**src/rtl/pipeline_ctrl.sv**
```systemverilog
// pipeline_ctrl: 5-stage pipeline sequencer with hazard/branch control, valid tracking, halt/drain and perf counters
module pipeline_ctrl #(
   parameter int CNT_W = 32
) (
   input  logic             clk,
   input  logic             reset_n,
   input  logic             hazard_detected_i,
   input  logic             br_taken_i,
   input  logic             halt_req_i,
   output logic             pc_en_o,
   output logic             if_id_en_o,
   output logic             if_id_flush_o,
   output logic             id_ex_flush_o,
   output logic             ex_mem_flush_o,
   output logic             halt_ack_o,
   output logic [CNT_W-1:0] stall_cnt_o,
   output logic [CNT_W-1:0] flush_cnt_o,
   output logic [CNT_W-1:0] retire_cnt_o
);
   typedef enum logic [1:0] {RUN, DRAIN, HALTED} state_t;
   state_t state_q, state_d;
   logic v_id_q, v_ex_q, v_mem_q, v_wb_q;
   logic v_id_d, v_ex_d, v_mem_d, v_wb_d;
   logic [CNT_W-1:0] stall_cnt_q, flush_cnt_q, retire_cnt_q;
   logic [CNT_W-1:0] stall_cnt_d, flush_cnt_d, retire_cnt_d;
   logic flush, stall, fetch, empty;
   // a taken branch squashes the ID instruction, so it can never stall in the same cycle
   always_comb begin
      flush = br_taken_i;
      stall = hazard_detected_i & v_id_q & ~flush;
      fetch = (state_q == RUN);
      empty = ~(v_id_q | v_ex_q | v_mem_q | v_wb_q);
   end
   // same-cycle enables and flushes; a branch always loads the redirect target into the PC
   always_comb begin
      pc_en_o        = flush | (fetch & ~stall);
      if_id_en_o     = ~stall;
      if_id_flush_o  = flush | (~fetch & ~stall);
      id_ex_flush_o  = flush | stall;
      ex_mem_flush_o = flush;
      halt_ack_o     = (state_q == HALTED);
      stall_cnt_o    = stall_cnt_q;
      flush_cnt_o    = flush_cnt_q;
      retire_cnt_o   = retire_cnt_q;
   end
   // next shadow valids, drain FSM and counters
   always_comb begin
      v_id_d       = flush ? 1'b0 : stall ? v_id_q : fetch;
      v_ex_d       = (flush | stall) ? 1'b0 : v_id_q;
      v_mem_d      = flush ? 1'b0 : v_ex_q;
      v_wb_d       = v_mem_q;
      stall_cnt_d  = stall_cnt_q + CNT_W'(stall);
      flush_cnt_d  = flush_cnt_q + CNT_W'(flush);
      retire_cnt_d = retire_cnt_q + CNT_W'(v_wb_q);
      state_d      = state_q;
      case (state_q)
         RUN:     state_d = halt_req_i ? DRAIN : RUN;
         DRAIN:   state_d = ~halt_req_i ? RUN : (empty & ~flush) ? HALTED : DRAIN;
         HALTED:  state_d = halt_req_i ? HALTED : RUN;
         default: state_d = RUN;
      endcase
   end
   // state register; reset overrides any branch or drain in progress
   always_ff @(posedge clk) begin
      if (!reset_n) begin
         state_q      <= RUN;
         v_id_q       <= 1'b0;
         v_ex_q       <= 1'b0;
         v_mem_q      <= 1'b0;
         v_wb_q       <= 1'b0;
         stall_cnt_q  <= '0;
         flush_cnt_q  <= '0;
         retire_cnt_q <= '0;
      end else begin
         state_q      <= state_d;
         v_id_q       <= v_id_d;
         v_ex_q       <= v_ex_d;
         v_mem_q      <= v_mem_d;
         v_wb_q       <= v_wb_d;
         stall_cnt_q  <= stall_cnt_d;
         flush_cnt_q  <= flush_cnt_d;
         retire_cnt_q <= retire_cnt_d;
      end
   end
endmodule
```
**config.mk**
```make
export PLATFORM = asap7
export DESIGN_NAME = pipeline_ctrl
export DESIGN_NICKNAME = d
export VERILOG_FILES = /design/src/rtl/pipeline_ctrl.sv
export SDC_FILE = /design/constraint.sdc
export NUM_CORES = 1
export LEC_CHECK = 0
export BUFFER_PORTS_ARGS = -buffer_cell BUFx2_ASAP7_75t_R
export CAP_MARGIN = 20
export CELL_PAD_IN_SITES_DETAIL_PLACEMENT = 1
export CELL_PAD_IN_SITES_GLOBAL_PLACEMENT = 2
export CORE_ASPECT_RATIO = 0.8
export CORE_MARGIN = 1
export CORE_UTILIZATION = 36
export CORNER = BC
export CTS_CLUSTER_DIAMETER = 10
export CTS_CLUSTER_SIZE = 30
export DETAILED_ROUTE_END_ITERATION = 8
export PLACE_DENSITY = 0.93
export SYNTH_ARGS = -nofsm -noshare
export SYNTH_HDL_FRONTEND = slang
export SYNTH_SLANG_ARGS = --single-unit
export TNS_END_PERCENT = 5
```
**constraint.sdc**
```tcl
# times in ps, capacitances in fF
create_clock -name clk -period 230 [get_ports clk]
set_input_delay 34.5 -clock clk [delete_from_list [all_inputs] [get_ports clk]]
set_output_delay 34.5 -clock clk [all_outputs]
set_load 10 [all_outputs]
```
==> results of run 1 <==
[stage by stage]
step / area [µm²] / setup TNS (ps) / worst slack, ps / instances
after floorplan: 72.78 / 0 / 6.397 / 583
after global placement: 84.58 / 0 / 2.112 / 794
after detailed placement: 84.58 / -1.137 / -0.6461 / 794
after CTS: 86.36 / 0 / 7.826 / 810
after global routing: 86.36 / 0 / 2.366 / 810
final: 86.36 / 0 / 8.317 / 810
[placed cells by master, fill, tap and decap left out, types with 7 or more instances in the layout]
cell type	count
AND2x2	36
AND3x1	46
AO21x1	9
BUFx2	107
BUFx3	37
BUFx4	9
DFFHQNx1	102
INVx1	105
NAND2x1	24
NOR2x1	7
OA211x2	8
OAI21x1	28
OR2x2	21
OR3x1	55
OR4x1	43
OR5x1	10
XNOR2x2	29
[worst max-delay path: stages (launching register included)]
cell	delay [ps]
DFFHQNx1	41
OR4x1	27
OR5x1	50
BUFx6f	24
OR5x1	34
XNOR2x2	21
AND2x2	14
[routing by layer]
layer,vias to the layer above,share of wire,GRT usage
M5,0,0.034,0.02124
M3,242,0.47,0.1471
M6,0,0,0
M1,2194,-,-
M2,2944,0.42,0.1679
M4,66,0.075,0.02525
M7,-,0,0
[worst paths after layout]
check,start,endpoint,depth (start not counted)
max,flush_cnt_o[6],flush_cnt_o[12],6
min,hazard_detected_i,v_ex_q,3
max reg2reg,flush_cnt_o[6],flush_cnt_o[12],6
min reg2reg,v_mem_q,v_wb_q,1
[power by group through the flow]
stage               Sequential [mW]  Combinational [mW]  Clock (mW)
global route                  0.669              0.0517       0.418
global placement              0.697              0.0495           0
finish                        0.669              0.0497       0.394
CTS                           0.669              0.0503       0.400
detailed placement            0.697              0.0499           0
floorplan                     0.697              0.0401           0
[registers in the layout, indices dropped and copies added (netlist names)]
signal	cells
v_id_q	1
v_ex_q	1
flush_cnt_o	32
v_mem_q	1
retire_cnt_o	32
v_wb_q	1
stall_cnt_o	32
state_q	2
[layout make-up]
| cell class | instances | area (µm²) |
|---|---|---|
| tap | 92 | 2.683 |
| timing repair buffer | 146 | 11.33 |
| clock buffer | 12 | 1.385 |
| fill | 1296 | 110.2 |
| multi-input combinational | 350 | 36.30 |
| inverter | 105 | 4.593 |
| sequential | 102 | 29.74 |
| clock inverter | 3 | 0.3208 |
[cell families (layout without fill, tap and decap cells)]
| group | Yosys count | in the layout | synth area share |
|---|---|---|---|
| and+or+nand+nor | 257 | 257 | 0.3287 |
| AOI/OAI and AO/OA | 61 | 61 | 0.09916 |
| xor gates and xnor gates | 32 | 32 | 0.07091 |
| buffers and inverters | 131 | 266 | 0.09255 |
| DFF | 102 | 102 | 0.4087 |
[cells in the mapped netlist]
master    count
NOR3x1        3
AND3x1       46
NAND3x1       1
XOR2x2        1
XNOR2x2      29
AO21x1        9
OR4x2         2
AND4x1        3
OR4x1        43
BUFx3         6
BUFx6f        1
NOR2x1        7
OA211x2       8
OR3x2         1
OR2x2        21
BUFx2        17
NAND2x1      24
OA31x2        1
XNOR2x1       2
AND2x2       36
BUFx4f        2
AOI21x1       6
OA21x2        6
AND3x2        2
AND5x1        3
DFFHQNx1    102
OR5x1        10
INVx1       105
OR3x1        55
AO31x2        3
OAI21x1      28
==> results.py, run 1 <==
metrics = {
    "power_and_ir_drop": {
        "p_sw_uw": 275.6,
        "p_int_uw": 837.6,
        "p_sw_frac": 0.2476,
        "power_frac_seq": 0.601,
        "worst_ir_drop_vdd_mv": 5.374,
        "power_density_nw_per_um2": 12890,
        "pwr-share-comb": 0.045,
        "leakagePower_nw": 58.37,
        "power.total_mw": 1.113,
        "clock_power_share": 0.354,
    },
    "routing": {
        "routedWlPerCell_um": 1.986,
        "via_per_inst": 6.723,
        "drt_pass1_iterations": 3,
        "vias": 5446,
        "route.m4.wl_um": 120,
        "drc": 0,
        "dr.first_iter.drc_count": 63,
        "drtAntennaViolNets": 0,
        "m3_length_um": 761,
        "wl_m2_um": 672,
        "wirelength_um": 1609,
    },
    "finish": {
        "fin_nets": 719,
        "final_util": 0.4395,
        "drive_gt1_frac": 0.3774,
        "area_growth_pct": 18.65,
        "n_antenna_cell": 0,
    },
    "die": {
        "coreArea_um2": 196.5,
        "num_io_pins": 107,
        "die-area_um2": 263.4,
        "die_w_um": 17.90,
        "initial_core_util": 0.3704,
        "dieHeight_um": 14.72,
        "num_rows": 46,
    },
    "logic_synthesis": {
        "synth_top_area_share": 0.4087,
        "yosysTopAreaCell": "DFFHQNx1",
        "syn_area_per_cell_um2": 0.1248,
        "synthTopCellsByArea": "DFFHQNx1 41%, OR3x1 6.6%, XNOR2x2 6.4%",
        "syn_inst": 583,
        "synth_area_um2": 72.78,
        "yosysSeqAreaShare": 0.4087,
        "yosysWarnings": 1,
        "synth_nets": 588,
        "post_synth_num_cell_types": 31,
        "ys_ff_latch": 102,
    },
    "clock_network": {
        "clk_pin_slew_ps": 23,
        "cts_tree": "built",
        "cts_buffer_depth": 2,
        "postCtsSetupBuffers": 0,
        "cts_resized": 0,
        "cts.sinks": 102,
        "clock_latency_ps": 51,
        "holdBufCountCts": 1,
        "cts.htree.levels": 3,
        "cts-buffers-inserted": 9,
        "cts-root-buf": "BUFx4",
    },
    "global_route": {
        "track_usage": 0.07435,
        "first_global_vias": 5361,
        "grt_max_degree": 64,
        "grt_overflow": 0,
        "grt_first_pass_wirelength_um": 2576,
    },
    "status": {
        "status": "complete, no violations",
    },
    "placed_design": {
        "io_buffers": 106,
        "place_congestion": 0.5302,
        "dp_hpwl_um": 1257,
    },
    "hold_path": {
        "hp-class": "in2reg",
    },
    "setup_path": {
        "worst_setup_path_end_kind": "flip-flop",
        "critical_path_class": "reg2reg",
        "cp-start-kind": "flip-flop",
        "arrival_ps": 264,
        "critPathRequiredTime_ps": 273,
        "worst-path-max-fanout": 12,
        "rrSetupSlack_ps": 8,
    },
    "sta": {
        "rsz0062_at_grt": "no",
        "min_period_over_period": 0.9638,
        "setup_violations": 0,
        "finalClockSkew_ps": 4.014,
        "hold_violations": 0,
        "slew_headroom": 0.5789,
        "drv_slew": 0,
        "fmaxAchievable_mhz": 4511,
        "finalCriticalPeriod_ps": 221.7,
        "tightest_slew_ps": 134.7,
        "hold-worst-slack_ps": 2.882,
    },
    "run": {
        "cap_violations": 0,
    },
}
No activity file was read; power rests on OpenSTA's default activity.
==> run 2, diff against run 1 <==
- GPL_TIMING_DRIVEN: default -> 0
==> results.py, run 2 (synthesis results as in run 1) <==
metrics = {
    "routing": {
        "routedWlPerCell_um": 2.060,
        "vias": 5547,
        "drc": 0,
        "via_per_inst": 6.840,
        "dr.first_iter.drc_count": 115,
        "drtAntennaViolNets": 0,
        "wirelength_um": 1671,
        "drt_pass1_iterations": 3,
    },
    "power_and_ir_drop": {
        "p_sw_frac": 0.2301,
        "power_frac_seq": 0.582,
        "power_density_nw_per_um2": 13270,
        "clock_power_share": 0.372,
        "p_sw_uw": 264.6,
        "pwr-share-comb": 0.046,
        "p_int_uw": 885.3,
        "worst_ir_drop_vdd_mv": 4.682,
        "leakagePower_nw": 57.85,
    },
    "placed_design": {
        "dp_hpwl_um": 1252,
        "io_buffers": 104,
        "place_congestion": 0.5417,
        "place_ws_ps": -12.58,
        "placed_cell_area_um2": 83.05,
    },
    "sta": {
        "finalClockSkew_ps": 4.038,
        "tightest_slew_ps": 77.45,
        "fmaxAchievable_mhz": 4417,
        "hold-worst-slack_ps": 2.763,
        "drv_slew": 0,
        "finalCriticalPeriod_ps": 226.4,
        "hold_violations": 0,
        "fin_ws_ps": 3.619,
        "slew_headroom": 0.7580,
        "setup_violations": 0,
        "min_period_over_period": 0.9843,
        "rsz0062_at_grt": "yes",
        "finalSetupTns_ps": 0,
    },
    "die": {
        "num_io_pins": 107,
        "initial_core_util": 0.3704,
        "num_rows": 46,
        "dieHeight_um": 14.72,
        "coreArea_um2": 196.5,
        "die-area_um2": 263.4,
        "die_w_um": 17.90,
    },
    "finish": {
        "drive_gt1_frac": 0.3936,
        "final_cell_mix": "126 x BUFx2, 105 x INVx1, 96 x DFFHQNx1",
        "final_util": 0.4409,
        "area_growth_pct": 19.03,
        "fin_area_um2": 86.63,
        "n_antenna_cell": 0,
        "final_common_cell": "BUFx2",
        "fillers": 1308,
        "fin_nets": 719,
    },
    "run": {
        "cap_violations": 0,
    },
    "setup_path": {
        "worst_setup_path_end_kind": "flip-flop",
        "cp-start-kind": "flip-flop",
        "arrival_ps": 264,
        "critPathRequiredTime_ps": 268,
        "critical_path_class": "reg2reg",
        "worst-path-max-fanout": 10,
    },
    "hold_path": {
        "hp-class": "in2reg",
    },
    "global_route": {
        "track_usage": 0.07638,
        "grt_first_pass_wirelength_um": 2599,
        "grt_overflow": 0,
        "grt_max_degree": 16,
        "first_global_vias": 5412,
    },
    "clock_network": {
        "cts-root-buf": "BUFx4",
        "cts.htree.levels": 3,
        "cts.sinks": 102,
        "cts_buffer_depth": 2,
        "clock_latency_ps": 50,
        "cts-buffers-inserted": 9,
        "clk_pin_slew_ps": 22,
        "cts_tree": "built",
    },
    "status": {
        "status": "complete, no violations",
    },
}
[run 2: layer usage]
layer | global-route usage | vias up | routed length (µm)
M1 | - | 2194 | -
M2 | 0.1717 | 3033 | 701
M3 | 0.1540 | 259 | 796
M4 | 0.02481 | 61 | 121
M5 | 0.01998 | 0 | 52
M6 | 0 | 0 | 0
M7 | 0 | - | 0
[run 2: layout make-up]
cell class / count / area, µm² / area share
Buffer: 26 / 2.143 / 0.02474
Tap cell: 92 / 2.683 / 0.03097
Inverter: 105 / 4.593 / 0.05301
Clock inverter: 1 / 0.1021 / 0.001178
Timing Repair Buffer: 120 / 8.952 / 0.1033
Clock buffer: 15 / 1.837 / 0.02120
Sequential cell: 102 / 29.83 / 0.3443
Multi-Input combinational cell: 350 / 36.49 / 0.4212
[run 2: metrics by stage]
stage | total power, mW | instances
finish | 1.150 | 811
global route | 1.176 | 811
CTS | 1.157 | 806
detailed placement | 0.7487 | 779
global placement | 0.7484 | 779
floorplan | 0.7370 | 583
[run 2: path summary, 6_finish.rpt]
check,cells after the start,endpoint,start,slack (ps)
setup / recovery,7,flush_cnt_o[30],flush_cnt_o[6],4
setup reg to reg,7,flush_cnt_o[30],flush_cnt_o[6],4
hold / removal,3,v_ex_q,hazard_detected_i,3
hold reg to reg,2,v_mem_q,v_ex_q,38
[run 2: power by group through the flow]
stage          clock network, mW  logic (mW)  registers [mW]
2_1_floorplan                  0      0.0401           0.697
3_3_place_gp                   0      0.0511           0.697
3_5_place_dp                   0      0.0514           0.697
4_1_cts                    0.434      0.0537           0.669
5_1_grt                    0.451      0.0555           0.670
6_report                   0.427      0.0532           0.669
[run 2: worst max-delay path: stages (launching register included)]
cell and delay, ps:
DFFHQNx1 42, OR4x1 27, OR5x1 32, BUFx2 22, OR3x2 32, BUFx4f 21, OR4x1 28, AOI21x1 9
[run 2: what timing repair did]
item                                   4_1_cts  5_1_grt
pin swaps                                    2        3
gates resized for setup                      9        2
setup endpoints to repair                   10        7
hold buffers                                 2        0
setup buffers                                9        5
endpoints found under the hold margin        2        0
==> run 3, diff against run 2 <==
- CAP_MARGIN: 20 -> default
- CTS_BUF_LIST: default -> BUFx8_ASAP7_75t_R BUFx16f_ASAP7_75t_R
- MAX_ROUTING_LAYER: default -> M5
==> results.py, run 3 (synthesis results as in run 1) <==
metrics = {
    "status": {
        "status": "complete, no violations",
    },
    "global_route": {
        "grt_max_degree": 16,
        "first_global_vias": 5336,
        "grt_overflow": 0,
        "track_usage": 0.09789,
        "grt_first_pass_wirelength_um": 2558,
    },
    "die": {
        "die_w_um": 17.90,
        "num_rows": 46,
        "initial_core_util": 0.3704,
        "die-area_um2": 263.4,
        "coreArea_um2": 196.5,
        "dieHeight_um": 14.72,
        "num_io_pins": 107,
    },
    "placed_design": {
        "io_buffers": 104,
        "dp_hpwl_um": 1252,
        "dp.cells": 779,
        "placed_cell_area_um2": 83.05,
        "place_congestion": 0.5794,
    },
    "finish": {
        "fin_nets": 728,
        "final_common_cell": "BUFx2",
        "area_growth_pct": 20.25,
        "final_cells": 820,
        "n_antenna_cell": 0,
        "drive_gt1_frac": 0.3970,
        "final_util": 0.4454,
        "final_cell_mix": "121 x BUFx2, 108 x INVx1, 96 x DFFHQNx1",
        "fin_area_um2": 87.52,
    },
    "setup_path": {
        "crit_chain": "OR4x2, OR2x2, BUFx4f, OR3x1, BUFx3, OR3x1, OA211x2",
        "cp_common_cell": "OR3x1",
        "worst_setup_path_end_kind": "flip-flop",
        "worst-path-max-fanout": 10,
        "cpPeakStageDelay_ps": 51,
        "critical_path_class": "reg2reg",
        "cp-start-kind": "flip-flop",
        "crit_family": "simple AND/OR/NAND/NOR gates",
        "slowest_stage": "DFFHQNx2",
        "critPathRequiredTime_ps": 272,
        "arrival_ps": 269,
        "path_buf_inv": 2,
    },
    "routing": {
        "m3_length_um": 777,
        "wirelength_um": 1650,
        "drc": 0,
        "dr.first_iter.drc_count": 126,
        "route.m4.wl_um": 111,
        "drtAntennaViolNets": 0,
        "wl_m2_um": 707,
        "via_per_inst": 6.672,
        "routedWlPerCell_um": 2.012,
        "vias": 5471,
        "drt_pass1_iterations": 3,
    },
    "hold_path": {
        "hp-class": "in2reg",
    },
    "sta": {
        "min_period_over_period": 0.9901,
        "finalCriticalPeriod_ps": 227.7,
        "rsz0062_at_grt": "yes",
        "setup_violations": 0,
        "tightest_slew_ps": 77.85,
        "hold_violations": 0,
        "finalClockSkew_ps": 3.446,
        "slew_headroom": 0.7567,
        "fmaxAchievable_mhz": 4391,
        "drv_slew": 0,
    },
    "clock_network": {
        "cts_tree": "built",
        "clock_latency_ps": 43,
        "cts.sinks": 102,
        "cts_buffer_depth": 2,
        "clk_pin_slew_ps": 15,
        "cts-root-buf": "BUFx8",
        "cts-buffers-inserted": 9,
        "holdBufCountCts": 0,
        "cts.htree.levels": 3,
    },
    "power_and_ir_drop": {
        "power.total_mw": 1.147,
        "leakagePower_nw": 59.61,
        "worst_ir_drop_vdd_mv": 5.212,
        "power_density_nw_per_um2": 13110,
    },
    "run": {
        "cap_violations": 0,
    },
}
## run 3: changes by cell type in the layout (fill, tap and decap cells not counted)
cell	delta
BUFx12	-3
BUFx2	-5
BUFx3	+11
BUFx4	-9
BUFx4f	-1
BUFx6f	+1
BUFx8	+9
INVx1	+3
INVx2	+3
## run 3: what timing repair did
item,CTS,global route
endpoints found under the hold margin,0,0
gates resized for setup,7,4
setup endpoints to repair,7,6
pin swaps,0,6
setup buffers,5,21
## run 3: per-stage QoR
step	setup TNS (ps)	setup slack, ps	hold slack, ps
global placement	-20.70	-9.640	37.71
floorplan	0	6.397	35.19
finish	0	2.272	4.572
detailed placement	-35.93	-12.64	38.01
global route	-0.8975	-0.8975	2.672
CTS	-2.387	-1.864	2.815
## run 3: final timing paths
kind | depth (start not counted) | slack (ps) | start | endpoint
setup / recovery | 7 | 2 | v_wb_q | retire_cnt_o[28]
setup reg to reg | 7 | 2 | v_wb_q | retire_cnt_o[28]
hold / removal | 2 | 5 | halt_req_i | state_q[0]
hold reg to reg | 2 | 38 | v_ex_q | v_mem_q
## run 3: cell type report
type	instances	area [µm²]
Tap cell	92	2.683
Fill cell	1317	109.0
Clock inverter	7	0.4082
Buffer	25	2.027
Inverter	105	4.593
Clock buffer	9	1.575
Timing Repair Buffer	130	9.914
Multi-Input combinational cell	350	36.49
Sequential cell	102	29.83
## run 3: per-layer routing
| metal | GRT usage | vias up | part of all wire |
|---|---|---|---|
| M5 | 0.01935 | 0 | 0.032 |
| M1 | - | 2212 | - |
| M6 | - | 0 | 0 |
| M2 | 0.1726 | 2955 | 0.43 |
| M4 | 0.02614 | 65 | 0.067 |
| M3 | 0.1481 | 239 | 0.47 |
| M7 | - | - | 0 |
## run 3: where the power goes
group	internal, mW	switching (mW)
registers	0.671	0.00307
logic	0.0166	0.0355
clock network	0.188	0.233
